[src/rtl/multicycle_ctrl_fsm.sv]
// Main control FSM of the multicycle RV32I subset core (lw, sw, R, I, beq, jal).
// Outputs decode combinationally from the state; strobes are masked while rst_n is low.
module multicycle_ctrl_fsm #(
    parameter bit USE_MEM_READY = 1'b1
) (
    input  logic       clk,
    input  logic       rst_n,
    input  logic [6:0] op,
    input  logic       zero,
    input  logic       mem_ready,
    output logic       mem_req,
    output logic       adrSrc,
    output logic       memWrite,
    output logic       irWrite,
    output logic       pcWrite,
    output logic       regWrite,
    output logic [1:0] resultSrc,
    output logic [1:0] aluSrcA,
    output logic [1:0] aluSrcB,
    output logic [1:0] aluOp,
    output logic       instr_done,
    output logic       illegal,
    output logic [3:0] state
);

    localparam logic [6:0] OP_LW   = 7'b0000011;
    localparam logic [6:0] OP_SW   = 7'b0100011;
    localparam logic [6:0] OP_R    = 7'b0110011;
    localparam logic [6:0] OP_I    = 7'b0010011;
    localparam logic [6:0] OP_BEQ  = 7'b1100011;
    localparam logic [6:0] OP_JAL  = 7'b1101111;

    typedef enum logic [3:0] {
        S_FETCH    = 4'd0,
        S_DECODE   = 4'd1,
        S_MEMADR   = 4'd2,
        S_MEMREAD  = 4'd3,
        S_MEMWB    = 4'd4,
        S_MEMWRITE = 4'd5,
        S_EXECR    = 4'd6,
        S_EXECI    = 4'd7,
        S_ALUWB    = 4'd8,
        S_BEQ      = 4'd9,
        S_JAL      = 4'd10,
        S_TRAP     = 4'd11
    } state_t;

    state_t r_state;
    state_t w_state_nxt;
    logic   r_illegal;

    logic w_ready;
    logic w_mem_req;
    logic w_mem_write;
    logic w_ir_write;
    logic w_pc_update;
    logic w_branch;
    logic w_pc_write;
    logic w_reg_write;
    logic w_instr_done;

    assign w_ready = USE_MEM_READY ? mem_ready : 1'b1;

    // State register
    always_ff @(posedge clk or negedge rst_n) begin
        if (!rst_n) begin
            r_state <= S_FETCH;
        end else begin
            r_state <= w_state_nxt;
        end
    end

    // Sticky trap flag, set on the transition into TRAP
    always_ff @(posedge clk or negedge rst_n) begin
        if (!rst_n) begin
            r_illegal <= 1'b0;
        end else if (w_state_nxt == S_TRAP) begin
            r_illegal <= 1'b1;
        end
    end

    // Next-state and output decode
    always_comb begin
        w_state_nxt  = r_state;
        w_mem_req    = 1'b0;
        adrSrc       = 1'b0;
        w_mem_write  = 1'b0;
        w_ir_write   = 1'b0;
        w_pc_update  = 1'b0;
        w_branch     = 1'b0;
        w_reg_write  = 1'b0;
        resultSrc    = 2'b00;
        aluSrcA      = 2'b00;
        aluSrcB      = 2'b00;
        aluOp        = 2'b00;
        w_instr_done = 1'b0;

        case (r_state)
            S_FETCH: begin
                w_mem_req   = 1'b1;
                aluSrcB     = 2'b10;
                resultSrc   = 2'b10;
                w_ir_write  = w_ready;
                w_pc_update = w_ready;
                if (w_ready) begin
                    w_state_nxt = S_DECODE;
                end
            end
            S_DECODE: begin
                aluSrcA = 2'b01;
                aluSrcB = 2'b01;
                case (op)
                    OP_LW, OP_SW: w_state_nxt = S_MEMADR;
                    OP_R:         w_state_nxt = S_EXECR;
                    OP_I:         w_state_nxt = S_EXECI;
                    OP_BEQ:       w_state_nxt = S_BEQ;
                    OP_JAL:       w_state_nxt = S_JAL;
                    default:      w_state_nxt = S_TRAP;
                endcase
            end
            S_MEMADR: begin
                aluSrcA     = 2'b10;
                aluSrcB     = 2'b01;
                w_state_nxt = (op == OP_SW) ? S_MEMWRITE : S_MEMREAD;
            end
            S_MEMREAD: begin
                w_mem_req = 1'b1;
                adrSrc    = 1'b1;
                if (w_ready) begin
                    w_state_nxt = S_MEMWB;
                end
            end
            S_MEMWB: begin
                resultSrc    = 2'b01;
                w_reg_write  = 1'b1;
                w_instr_done = 1'b1;
                w_state_nxt  = S_FETCH;
            end
            S_MEMWRITE: begin
                w_mem_req    = 1'b1;
                adrSrc       = 1'b1;
                w_mem_write  = 1'b1;
                w_instr_done = w_ready;
                if (w_ready) begin
                    w_state_nxt = S_FETCH;
                end
            end
            S_EXECR: begin
                aluSrcA     = 2'b10;
                aluOp       = 2'b10;
                w_state_nxt = S_ALUWB;
            end
            S_EXECI: begin
                aluSrcA     = 2'b10;
                aluSrcB     = 2'b01;
                aluOp       = 2'b10;
                w_state_nxt = S_ALUWB;
            end
            S_ALUWB: begin
                w_reg_write  = 1'b1;
                w_instr_done = 1'b1;
                w_state_nxt  = S_FETCH;
            end
            S_BEQ: begin
                aluSrcA      = 2'b10;
                aluOp        = 2'b01;
                w_branch     = 1'b1;
                w_instr_done = 1'b1;
                w_state_nxt  = S_FETCH;
            end
            S_JAL: begin
                aluSrcA     = 2'b01;
                aluSrcB     = 2'b10;
                w_pc_update = 1'b1;
                w_state_nxt = S_ALUWB;
            end
            S_TRAP: begin
                w_state_nxt = S_TRAP;
            end
            default: begin
                w_state_nxt = S_FETCH;
            end
        endcase

        w_pc_write = w_pc_update | (w_branch & zero);
    end

    // Strobes are held off while reset is asserted
    assign mem_req    = w_mem_req    & rst_n;
    assign memWrite   = w_mem_write  & rst_n;
    assign irWrite    = w_ir_write   & rst_n;
    assign pcWrite    = w_pc_write   & rst_n;
    assign regWrite   = w_reg_write  & rst_n;
    assign instr_done = w_instr_done & rst_n;
    assign illegal    = r_illegal;
    assign state      = 4'(r_state);

endmodule

[config.mk]
export PLATFORM = asap7
export DESIGN_NAME = multicycle_ctrl_fsm
export DESIGN_NICKNAME = d
export VERILOG_FILES = /design/src/rtl/multicycle_ctrl_fsm.sv
export SDC_FILE = /design/constraint.sdc
export NUM_CORES = 1
export LEC_CHECK = 0
export BUFFER_PORTS_ARGS = -buffer_cell BUFx4_ASAP7_75t_R
export CAP_MARGIN = 20
export CORE_MARGIN = 1.5
export CORE_UTILIZATION = 30
export CORNER = BC
export CTS_CLUSTER_SIZE = 40
export DETAILED_ROUTE_END_ITERATION = 8
export HOLD_SLACK_MARGIN = 12.0
export SYNTH_ARGS = -nofsm -noshare
export SYNTH_HDL_FRONTEND = slang
export SYNTH_SLANG_ARGS = --single-unit
[constraint.sdc]
# times in ps, capacitances in fF
create_clock -name clk -period 268 [get_ports clk]
set_input_delay 0 -clock clk [delete_from_list [all_inputs] [get_ports clk]]
set_output_delay 0 -clock clk [all_outputs]
set_load 2 [all_outputs]
# --- Yosys cells after proc, flatten, opt, wreduce, memory -nomap -nowiden ---
# Index checks and enable logic that the tools add are counted.
op_classes:
  n_reduce_logical: 12
  mux: 18
  n_bitwise: 8
  eq_ne: 18
ops:
  columns: ["operator", "n"]
  rows:
  - ["one-hot mux 4 bit (7 select lines)", 1]
  - ["== test 4 bit, second input constant", 5]
  - ["one-hot mux 4 bit (5 select lines)", 1]
  - ["== test 4 x 3 -> 1 bit, second input constant", 4]
  - ["one-hot mux 2 bit (2 select lines)", 4]
  - ["== test 7 x 6 -> 1 bit, second input constant", 2]
  - ["== test 7 bit, second input constant", 2]
  - ["2-to-1 mux 4 bit", 3]
  - ["OR reduction 2 bit", 6]
  - ["OR reduction 3 bit", 4]
  - ["== test 4 x 2 -> 1 bit, second input constant", 2]
  - ["bitwise AND 1 bit", 7]
  - ["== test 7 x 2 -> 1 bit, second input constant", 1]
  - ["== test 7 x 5 -> 1 bit, second input constant", 1]
  - ["2-to-1 mux 1 bit", 6]
  - ["== test 4 x 1 -> 1 bit, second input constant", 1]
  - ["logical NOT 4 bit", 1]
  - ["one-hot mux 1 bit (2 select lines)", 2]
  - ["OR reduction 4 bit", 1]
  - ["2-to-1 mux 3 bit", 1]
  - ["OR 1 bit", 1]
totals:
  input_bits: 11
  regBits: 5
  output_inout_bits: 20

# --- Depth between registers and ports, before layout ---
# Gate-level depths: netlist (run 1).
depth:
  depth_word: 5
  depth_mapped: 6
  mapped_depth_nobuf: 5

# --- Worst setup path before layout (run 1) ---
# Ideal clock, no wire load.
synth_timing:
  path_type: "register to register"
  startpoint: "register r_state[2] (netlist: state[2])"
  endpoint: "register r_illegal (netlist: illegal)"
  synth_period_minus_slack_ps: 167.5
  arrival_time_ps: 152.7
  setup_time_ps: 14.8
  slack_ps: 100.5
  t_required_ps: 253.2
  path_stages_with_launch: 7
  path_cell_list: "DFFASRHQNx1 BUFx6f NAND2x1 OR3x2 AO221x2 NAND3x2 AO31x2"
synth_via:
  elab_chain_len: 4
synth_rtl:
  columns: ["element", "line", "rtl"]
  rows:
  - ["from (decl)", "48", "state_t r_state;"]
  - ["from (signal assigned)", "69", "r_state <= w_state_nxt;"]
  - ["== test 4 bit or == test 4 x 3 -> 1 bit (tied branches)", "98", "case (r_state)"]
  - ["OR reduction 3 bit (no line)", null, null]
  - ["one-hot mux 4 bit (7 select lines) *", "98", null]
  - ["net w_state_nxt[0]", "49", "state_t w_state_nxt;"]
  - ["== test 4 bit *", "77", "end else if (w_state_nxt == S_TRAP) begin"]
  - ["to (signal assigned)", "76", "r_illegal <= 1'b0;"]
  - ["to (signal assigned)", "78", "r_illegal <= 1'b1;"]
  - ["to (decl)", "50", "logic r_illegal;"]
# The timed path passes the listed nets; every way through them passes the cells marked *.
# A chain may end at the register's enable or synchronous reset.

# --- Worst setup path in the final report (run 1) ---
layout_timing:
  startpoint: "register r_state[0] (netlist: state[0])"
  endpoint: "output port pcWrite"
layout_via:
  elab_chain_len: 5
layout_rtl:
  columns: ["element", "line", "rtl"]
  rows:
  - ["== test 4 bit", "98", null]
  - ["2-to-1 mux 1 bit", "98", null]
  - ["bitwise AND 1 bit", "185", "w_pc_write = w_pc_update | (w_branch & zero);"]
  - ["OR 1 bit *", "185", null]
  - ["bitwise AND 1 bit *", "192", "assign pcWrite = w_pc_write & rst_n;"]
  - ["to (decl)", "15", "output logic pcWrite,"]
# Mark *: on every way between the ends. The rest lies on a longest branch, timed or not.

==> results of run 1 <==
[cell usage in the layout, fill, tap and decap left out, drive strengths merged]
master,instances
AND3,14
TIEHI,5
AO21,4
AO221,2
INV,9
NOR2,4
NAND2,5
AO32,2
AND4,3
AND2,6
OA21,5
AND5,1
OA211,1
OR4,1
OAI21,3
DFFASRHQN,5
NAND3,1
OR3,6
BUF,41
AO31,1
XOR2,2
AOI21,1
[power by group]
part	leakage (nW)	internal (mW)	switching, mW
combinational	7.96	0.180	0.155
clock	0.174	0.0195	0.0112
sequential	0.580	0.0411	0.0265
[area by class of cell]
class,count,area [um^2]
clock buffers,4,0.2916
fillers,191,16.21
inverters,9,0.4957
multi-input cells,62,6.430
flip-flops and latches,5,1.895
well taps,40,1.166
tie cells,5,0.2187
repair buffers,37,3.616
[state kept, by name, summed over array words and instances, names as in the netlist]
name and cells:
state 4, illegal 1
[cell families (layout without fill, tap and decap cells)]
family	count (synthesis)	after routing	synth area share (%)
and+or+nand+nor	41	41	40.83
buffers and inverters	16	50	12.23
DFF	5	5	19.88
other	1	5	0.4587
xor gates and xnor gates	2	2	3.364
AOI/OAI and AO/OA	19	19	23.24
[metal layers]
layer  track usage, %  up-vias  wire length [um]
M1                  -      365                 -
M2              8.974      452                90
M3              7.062       52               112
M4              1.020       13                19
M5              1.745        0                 7
M6                  0        0                 0
M7                  0        -                 0
[worst paths after layout]
| path | startpoint | to | slack, ps | depth (start not counted) |
|---|---|---|---|---|
| hold reg to reg | illegal | illegal | 44 | 2 |
| max in group asynchronous | rst_n | state[3] | 242 | 4 |
| setup reg to reg | state[0] | state[2] | 71 | 5 |
| min in group clk | op[6] | state[2] | 14 | 4 |
| hold / removal | rst_n | state[2] | 13 | 4 |
| setup / recovery | state[0] | pcWrite | 41 | 6 |
[worst register-to-register path: stages (launching register included)]
cell and delay, ps:
DFFASRHQNx1 74, INVx1 32, OR3x1 29, OR3x1 24
OAI21x1 6, AO32x1 19
[metrics by stage]
step                      worst slack (ps)  cells
final                                41.06    162
after global routing                 33.67    162
after CTS                            43.30    162
after detailed placement             72.07    154
after global placement               74.19    154
after floorplan                      100.5     88
[timing repair]
item	4_1_cts	5_1_grt
hold buffers	4	0
hold endpoints to repair	6	0
setup endpoints to repair	0	0
==> key figures, run 1 <==
Clock network
  • Total CTS buffers: 3
  • H-tree depth: 1
  • Bufs on Longest Clock Path: 2
  • CTS root buffer: BUFx2
  • Postcts setup bufs: 0
  • Reg clk slew, reported paths: 9 ps
  • CTS tree: built
  • CTS resizes: 0
  • Clock Latency Late Sink: 26 ps
  • Clock sink count: 5

Cells and area
  • Final instance area: 14.11 um^2
  • Fin util: 46.54%
  • Antenna diodes: 0
  • Share of layout cells above drive strength 1: 49.18%
  • Post-layout nets: 134
  • Syn-to-layout area delta: 48.02%

Routing
  • DRC viols: 0
  • Vias/cell: 5.444
  • Vias post-DR: 882
  • DRT Pass-1 Iters: 2
  • Post-route ant nets: 0
  • DRT iter0 DRCs: 30
  • WL/cell: 1.414 um
  • Total wire length: 229 um

Setup path
  • Startpoint types: flop
  • CP Buf/Inv Count: 2
  • Crit-path slowest cell: DFFASRHQNx1
  • Crit path max-delay family: flip-flops
  • Critical-path maximum fanout: 15
  • WS Path Type: flop to output pin
  • Worst setup EP type: output pin
  • Worst path cell trace: INVx1 -> AND2x2 -> AO21x1 -> AO32x1 -> AND3x1 -> BUFx4
  • CP arrival: 227 ps
  • Slowest Stage Delay on Critical Path: 74 ps
  • Critical Path RT: 268 ps

Global route
  • Largest net degree at the start of global routing: 16
  • Global-route wire length before repair: 385 um
  • Vias in the first global route: 792
  • GR Overflow Total: 0
  • Total GRT Usage: 3.849%

Logic synthesis
  • Syn Std Cell Area: 9.535 um^2
  • Synth Register Bits: 5
  • Sequential-to-total area share from yosys stat: 19.88%
  • Cells after Synth: 84
  • Count leader, synth: AND3x1
  • Synth top area share: 19.88%
  • Ys flop type: DFFASRHQNx1
  • Synth Area per Inst: 0.1135 um^2
  • Largest area contributor in the netlist: DFFASRHQNx1
  • Unique cell type count in the Yosys netlist: 27
  • Synth warn: 1
  • Top cells by area, synth: DFFASRHQNx1 (20%), AND3x1 (13%), AND2x2 (5.5%)
  • Ys async rst share: 100.0%
  • Synth top cells by count: AND3x1 (14), INVx1 (8), AND2x2 (6)

Placement
  • Gpl congestion: 0.4605
  • Port bufs: 30
  • Post-DP HPWL: 188.6 um
  • Placed cell areas: 13.53 um^2

Floorplanning
  • Die W: 8.637 um
  • Die Ht: 8.637 um
  • I/O pin count: 31
  • Die ar.: 74.60 um^2
  • Core ar.: 30.33 um^2
  • Initial Util: 31.44%
  • Rows: 20

Timing
  • Setup TNS: 0 ps
  • Rel. slew slack: 74.22%
  • Final Hold Violating Endpoints: 0
  • Final setup fails: 0
  • FMAX: 4406 MHz
  • Final Hold Slack: 13.06 ps
  • RSZ-0062 raised after global routing: no
  • Slew at the pin closest to its max-slew limit: 82.48 ps
  • Final period utilization: 84.68%
  • Minimum clock period after layout: 226.9 ps
  • Slew Limit Fails: 0
  • Final setup skew: 0.9602 ps

Min path
  • Worst Hold Class: primary input to asynchronous set/reset pin

Pwr
  • PwrDens: 30700 nW/um^2
  • Total Power: 433.2 uW
  • Worst vdd ir: 8780 uV
  • LEAKAGE: 8.718 nW

Status
  • Status: complete, no violations

Flow run
  • Max-Cap Viols: 0
Note: power is estimated with default switching activity, not from simulation.
==> inputs of run 2 (changes only) <==
==> constraint.sdc (replaced) <==
# times in ps, capacitances in fF
create_clock -name clk -period 190 [get_ports clk]
set_input_delay 0 -clock clk [delete_from_list [all_inputs] [get_ports clk]]
set_output_delay 0 -clock clk [all_outputs]
set_load 2 [all_outputs]
==> run 2 against run 1 <==
Net effect: final area grew 4.1%; flip-flop and latch count is the same; critical path depth is the same; sequential share of layout area shrank 0.53 points; clock skew grew 0.21 ps; sequential power grew 7.8%; via count grew 3.2%; die area is the same; cell count grew 3.1%.
==> key figures, run 2 (synthesis results as in run 1) <==
Clock network
  • CTS root buffer: BUFx2
  • Clock Latency Late Sink: 26 ps
  • Reg clk slew, reported paths: 9 ps
  • Total CTS buffers: 3
  • Clock sink count: 5
  • CTS tree: built
  • H-tree depth: 1
  • Bufs on Longest Clock Path: 2

Cells and area
  • Commonest non-fill, non-tap cell in the layout: BUFx4
  • Antenna diodes: 0
  • Share of layout cells above drive strength 1: 52.76%
  • Register Area: 1.895 um^2
  • Commonest non-fill, non-tap cells in the layout: BUFx4 (30), AND3x1 (14), BUFx2 (8)
  • Max reg flops: 4
  • Post-layout nets: 139
  • Multi-input logic area: 6.488 um^2
  • Fillers: 160
  • Syn-to-layout area delta: 54.13%

Routing
  • Vias/cell: 5.449
  • DRT M2 WL: 94 um
  • Routed M3 length: 111 um
  • M4 routed wirelength: 17 um
  • Top layer in use: M5
  • DRT Pass-1 Iters: 2
  • DRT iter0 DRCs: 18
  • Vias post-DR: 910
  • WL/cell: 1.383 um
  • Post-route ant nets: 0
  • Total wire length: 231 um
  • DRC viols: 0

Placement
  • Post-DP HPWL: 194.2 um
  • Port bufs: 30
  • Gpl congestion: 0.4741

Global route
  • Largest net degree at the start of global routing: 15
  • GR Overflow Total: 0
  • Total GRT Usage: 3.645%
  • Vias in the first global route: 834
  • Global-route wire length before repair: 373 um

Setup path
  • CP arrival: 183 ps
  • Startpoint types: flop
  • Setup crit start: state[0]
  • Reg-to-reg critical path startpoint: state[0]
  • WS Path Type: flop to output pin
  • Worst setup EP type: output pin
  • Critical-path maximum fanout: 6
  • Critical Path RT: 190 ps

Floorplanning
  • Initial Util: 31.44%
  • Die ar.: 74.60 um^2
  • I/O pin count: 31
  • Die W: 8.637 um
  • Die Ht: 8.637 um
  • Rows: 20
  • Core ar.: 30.33 um^2

Timing
  • Final setup fails: 0
  • FMAX: 5452 MHz
  • Final Hold Violating Endpoints: 0
  • Slew Limit Fails: 0
  • Final Hold Slack: 13.16 ps
  • Slew at the pin closest to its max-slew limit: 35.40 ps
  • Final setup skew: 1.171 ps
  • Minimum clock period after layout: 183.4 ps
  • Rel. slew slack: 88.94%
  • Final period utilization: 96.54%
  • Setup TNS: 0 ps
  • RSZ-0062 raised after global routing: no

Pwr
  • Worst vdd ir: 14920 uV
  • LEAKAGE: 9.310 nW
  • PwrDens: 44190 nW/um^2

Status
  • Status: complete, no violations

Flow run
  • Max-Cap Viols: 0

Min path
  • Worst Hold Class: primary input to asynchronous set/reset pin
-- run 2: final cells by class --
cell class	count	share of cell area [%]
Sequential cell	5	12.90
Tap cell	40	7.937
Timing Repair Buffer	42	27.98
Inverter	9	3.571
Multi-Input combinational cell	62	44.15
Tie cell	5	1.488
Clock buffer	4	1.984
-- run 2: repair_timing --
action / in CTS / in global routing
endpoints found under the hold margin: 6 / 0
setup endpoints to repair: 3 / 2
resized for setup: 0 / 3
setup buffers: 1 / 2
hold buffers: 4 / 0
-- run 2: final timing paths --
path,to,slack (ps),cells after the start
max in group asynchronous,illegal,163,4
max,pcWrite,7,6
min in group clk,state[0],13,3
min reg2reg,illegal,44,2
min,state[2],13,4
max reg2reg,illegal,9,6
-- run 2: power by group --
| group | internal [mW] | total [mW] | switching, mW |
|---|---|---|---|
| Combinational | 0.283 | 0.533 | 0.250 |
| Clock | 0.0276 | 0.0432 | 0.0156 |
| Sequential | 0.0579 | 0.0729 | 0.0150 |
| Total | 0.368 | 0.649 | 0.281 |
-- run 2: critical path, cell delays in order, from the launching register on --
cell	delay [ps]
DFFASRHQNx1	52
BUFx3	23
AND2x4	15
AO21x1	15
AO32x1	21
AND3x1	13
BUFx4	18
-- run 2: per-stage QoR --
stage                     power, mW  setup slack (ps)  area [um^2]  utilization, %  cells
after global placement       0.5840             15.97        13.76           45.38    156
final                        0.6494             6.573        14.70           48.46    167
after floorplan              0.4393             22.55        9.710               -     88
after global routing         0.6742            0.2008        14.70           48.46    167
after detailed placement     0.5847             14.86        13.76           45.38    156
after CTS                    0.6347            0.5609        14.43           47.60    165
-- run 2: routing by layer --
metal  vias to the layer above  track usage [%]
M6                           0                0
M5                           0            1.472
M1                         375                -
M3                          50            7.143
M2                         474            8.171
M7                           -                0
M4                          11           0.9125
==> inputs of run 3 (changes only) <==
--- a/config.mk
+++ b/config.mk
@@ -5,6 +5,7 @@
 export SDC_FILE = /design/constraint.sdc
 export NUM_CORES = 1
 export LEC_CHECK = 0
+export ABC_AREA = 1
 export BUFFER_PORTS_ARGS = -buffer_cell BUFx4_ASAP7_75t_R
 export CAP_MARGIN = 20
 export CORE_MARGIN = 1.5
@@ -13,6 +14,7 @@
 export CTS_CLUSTER_SIZE = 40
 export DETAILED_ROUTE_END_ITERATION = 8
 export HOLD_SLACK_MARGIN = 12.0
+export SLEW_MARGIN = 20
 export SYNTH_ARGS = -nofsm -noshare
 export SYNTH_HDL_FRONTEND = slang
 export SYNTH_SLANG_ARGS = --single-unit
==> run 3 against run 2 <==
Net effect: via count down 6.5%; combinational power about the same; register-to-register slack better by 17 ps; worst setup slack worse by 2.0 ps; area after synthesis up 0.77%; wire length down 0.43%; sequential power down 5.1%; synthesized cell count up 3.6%.
==> key figures, run 3 <==
Routing
  • Vias post-DR: 851
  • DRT Pass-1 Iters: 2
  • WL/cell: 1.292 um
  • DRT iter0 DRCs: 14
  • Vias/cell: 4.781
  • Total wire length: 230 um
  • Post-route ant nets: 0
  • DRC viols: 0

Logic synthesis
  • Synth top area share: 19.73%
  • Ys flop type: DFFASRHQNx1
  • Unique cell type count in the Yosys netlist: 24
  • Syn Std Cell Area: 9.608 um^2
  • Ys async rst share: 100.0%
  • Cells after Synth: 87
  • Top cells by area, synth: DFFASRHQNx1 (20%), NAND2x1 (10%), NOR2x1 (10%)
  • Synth top cells by count: NAND2x1 (11), NOR2x1 (11), INVx1 (10)
  • Synth warn: 1
  • Largest area contributor in the netlist: DFFASRHQNx1
  • Synth Area per Inst: 0.1104 um^2
  • Synth Register Bits: 5
  • Sequential-to-total area share from yosys stat: 19.73%

Setup path
  • CP Buf/Inv Count: 2
  • WS Path Type: flop to output pin
  • Crit path max-delay family: flip-flops
  • Worst path cell trace: NAND2x2 -> INVx2 -> AND2x2 -> AO21x2 -> OA21x2 -> BUFx4
  • Worst setup EP type: output pin
  • Slowest Stage Delay on Critical Path: 54 ps
  • Worst path depth: 6
  • Crit-path slowest cell: DFFASRHQNx1
  • Critical-path maximum fanout: 5
  • Critical Path RT: 190 ps
  • Startpoint types: flop
  • CP arrival: 185 ps
  • Worst reg-to-reg path cell count: 8

Clock network
  • CTS tree: built
  • Bufs on Longest Clock Path: 2
  • Total CTS buffers: 3
  • H-tree depth: 1
  • Reg clk slew, reported paths: 9 ps
  • CTS root buffer: BUFx2
  • Clock sink count: 5
  • Clock Latency Late Sink: 26 ps

Timing
  • Rel. slew slack: 87.72%
  • Final period utilization: 97.58%
  • FMAX: 5394 MHz
  • Final Hold Violating Endpoints: 0
  • Final Hold Slack: 13.26 ps
  • Slew at the pin closest to its max-slew limit: 39.31 ps
  • RSZ-0062 raised after global routing: yes
  • Minimum clock period after layout: 185.4 ps
  • Final setup skew: 1.224 ps
  • Slew Limit Fails: 0
  • Final setup fails: 0

Cells and area
  • Post-layout nets: 150
  • Share of layout cells above drive strength 1: 52.90%
  • Commonest non-fill, non-tap cells in the layout: BUFx4 (29), NOR2x1 (11), NAND2x1 (11)
  • Max reg flops: 4
  • Commonest non-fill, non-tap cell in the layout: BUFx4
  • Fin util: 51.25%
  • Final instance area: 15.54 um^2
  • Antenna diodes: 0
  • Fillers: 189
  • Post-Layout Cell Count: 178
  • Syn-to-layout area delta: 61.76%

Placement
  • Placed Cells: 161
  • Post-DP HPWL: 204.3 um
  • Gpl congestion: 0.4802
  • Port bufs: 30
  • Placed cell areas: 13.95 um^2

Global route
  • Vias in the first global route: 860
  • Global-route wire length before repair: 395 um
  • Total GRT Usage: 3.937%
  • Largest net degree at the start of global routing: 8
  • GR Overflow Total: 0

Pwr
  • LEAKAGE: 10.01 nW
  • PwrDens: 41630 nW/um^2
  • Worst vdd ir: 15370 uV

Floorplanning
  • Rows: 20
  • Core ar.: 30.33 um^2
  • Initial Util: 31.68%
  • I/O pin count: 31
  • Die Ht: 8.659 um
  • Die ar.: 74.98 um^2
  • Die W: 8.659 um

Flow run
  • Max-Cap Viols: 0

Min path
  • Worst Hold Class: primary input to asynchronous set/reset pin

Status
  • Status: complete, no violations
[run 3: cell count changes after synthesis, moves of 3 or more]
cell | before | now
AND3x1 | 14 | 5
NOR2x1 | 4 | 11
NAND2x1 | 5 | 11
BUFx2 | 4 | 0
NAND2x2 | 0 | 4
INVx3 | 0 | 3
NOR2x2 | 0 | 3
NOR3x1 | 0 | 3
OR3x1 | 5 | 2
[run 3: repair_timing]
action                                  4_1_cts  5_1_grt
hold buffers                                  4        0
endpoints found under the hold margin         6        0
resized for setup                             1        2
setup buffers                                 7        2
endpoints found under the setup margin        3        2
pin swaps                                     0        2
[run 3: final cells by class]
type,count,area (um^2),share of cell area [%]
Clock buffer,4,0.2916,1.876
Inverter,16,0.9185,5.910
Multi-Input combinational cell,64,6.634,42.68
Sequential cell,5,1.895,12.20
Tap cell,40,1.166,7.505
Tie cell,5,0.2187,1.407
Timing Repair Buffer,44,4.418,28.42
[run 3: tightest hold or removal path, cell delays in order]
cell   delay [ps]
BUFx2          10
BUFx2          11
BUFx4          19
BUFx2          19
[run 3: path summary, 6_finish.rpt]
kind | slack [ps] | startpoint | end
worst max-delay path | 5 | state[3] | mem_req
worst min-delay path | 13 | rst_n | state[3]
worst max register to register | 26 | state[2] | illegal
worst min register to register | 37 | illegal | illegal
max in group asynchronous | 164 | rst_n | illegal
min in group clk | 15 | op[6] | state[3]
[run 3: where the power goes]
group / switching [mW] / internal [mW] / leakage, nW
Sequential: 0.0121 / 0.0571 / 0.576
Combinational: 0.271 / 0.263 / 9.26
Clock: 0.0162 / 0.0276 / 0.174
Total: 0.299 / 0.348 / 10.0
[run 3: cell families (layout without fill, tap and decap cells)]
group	count (synthesis)	after routing	synth area share, %
DFF	5	5	19.73
buffers and inverters	17	64	10.77
and+or+nand+nor	48	48	51.14
other	1	5	0.4552
AOI/OAI and AO/OA	16	16	17.91
[run 3: metrics by stage]
stage               power [mW]  setup slack, ps  setup TNS [ps]
global placement        0.5420            19.52               0
detailed placement      0.5456            17.35               0
finish                  0.6470            4.602               0
global route            0.6741           -1.373          -1.373
floorplan               0.4048            34.83               0
CTS                     0.6384            2.153               0
[run 3: layer usage]
layer	vias up	track usage (%)	routed length (um)
M6	0	0	0
M1	370	-	-
M3	37	8.475	115
M5	0	1.745	12
M7	-	0	0
M4	15	0.8588	13
M2	429	7.882	87
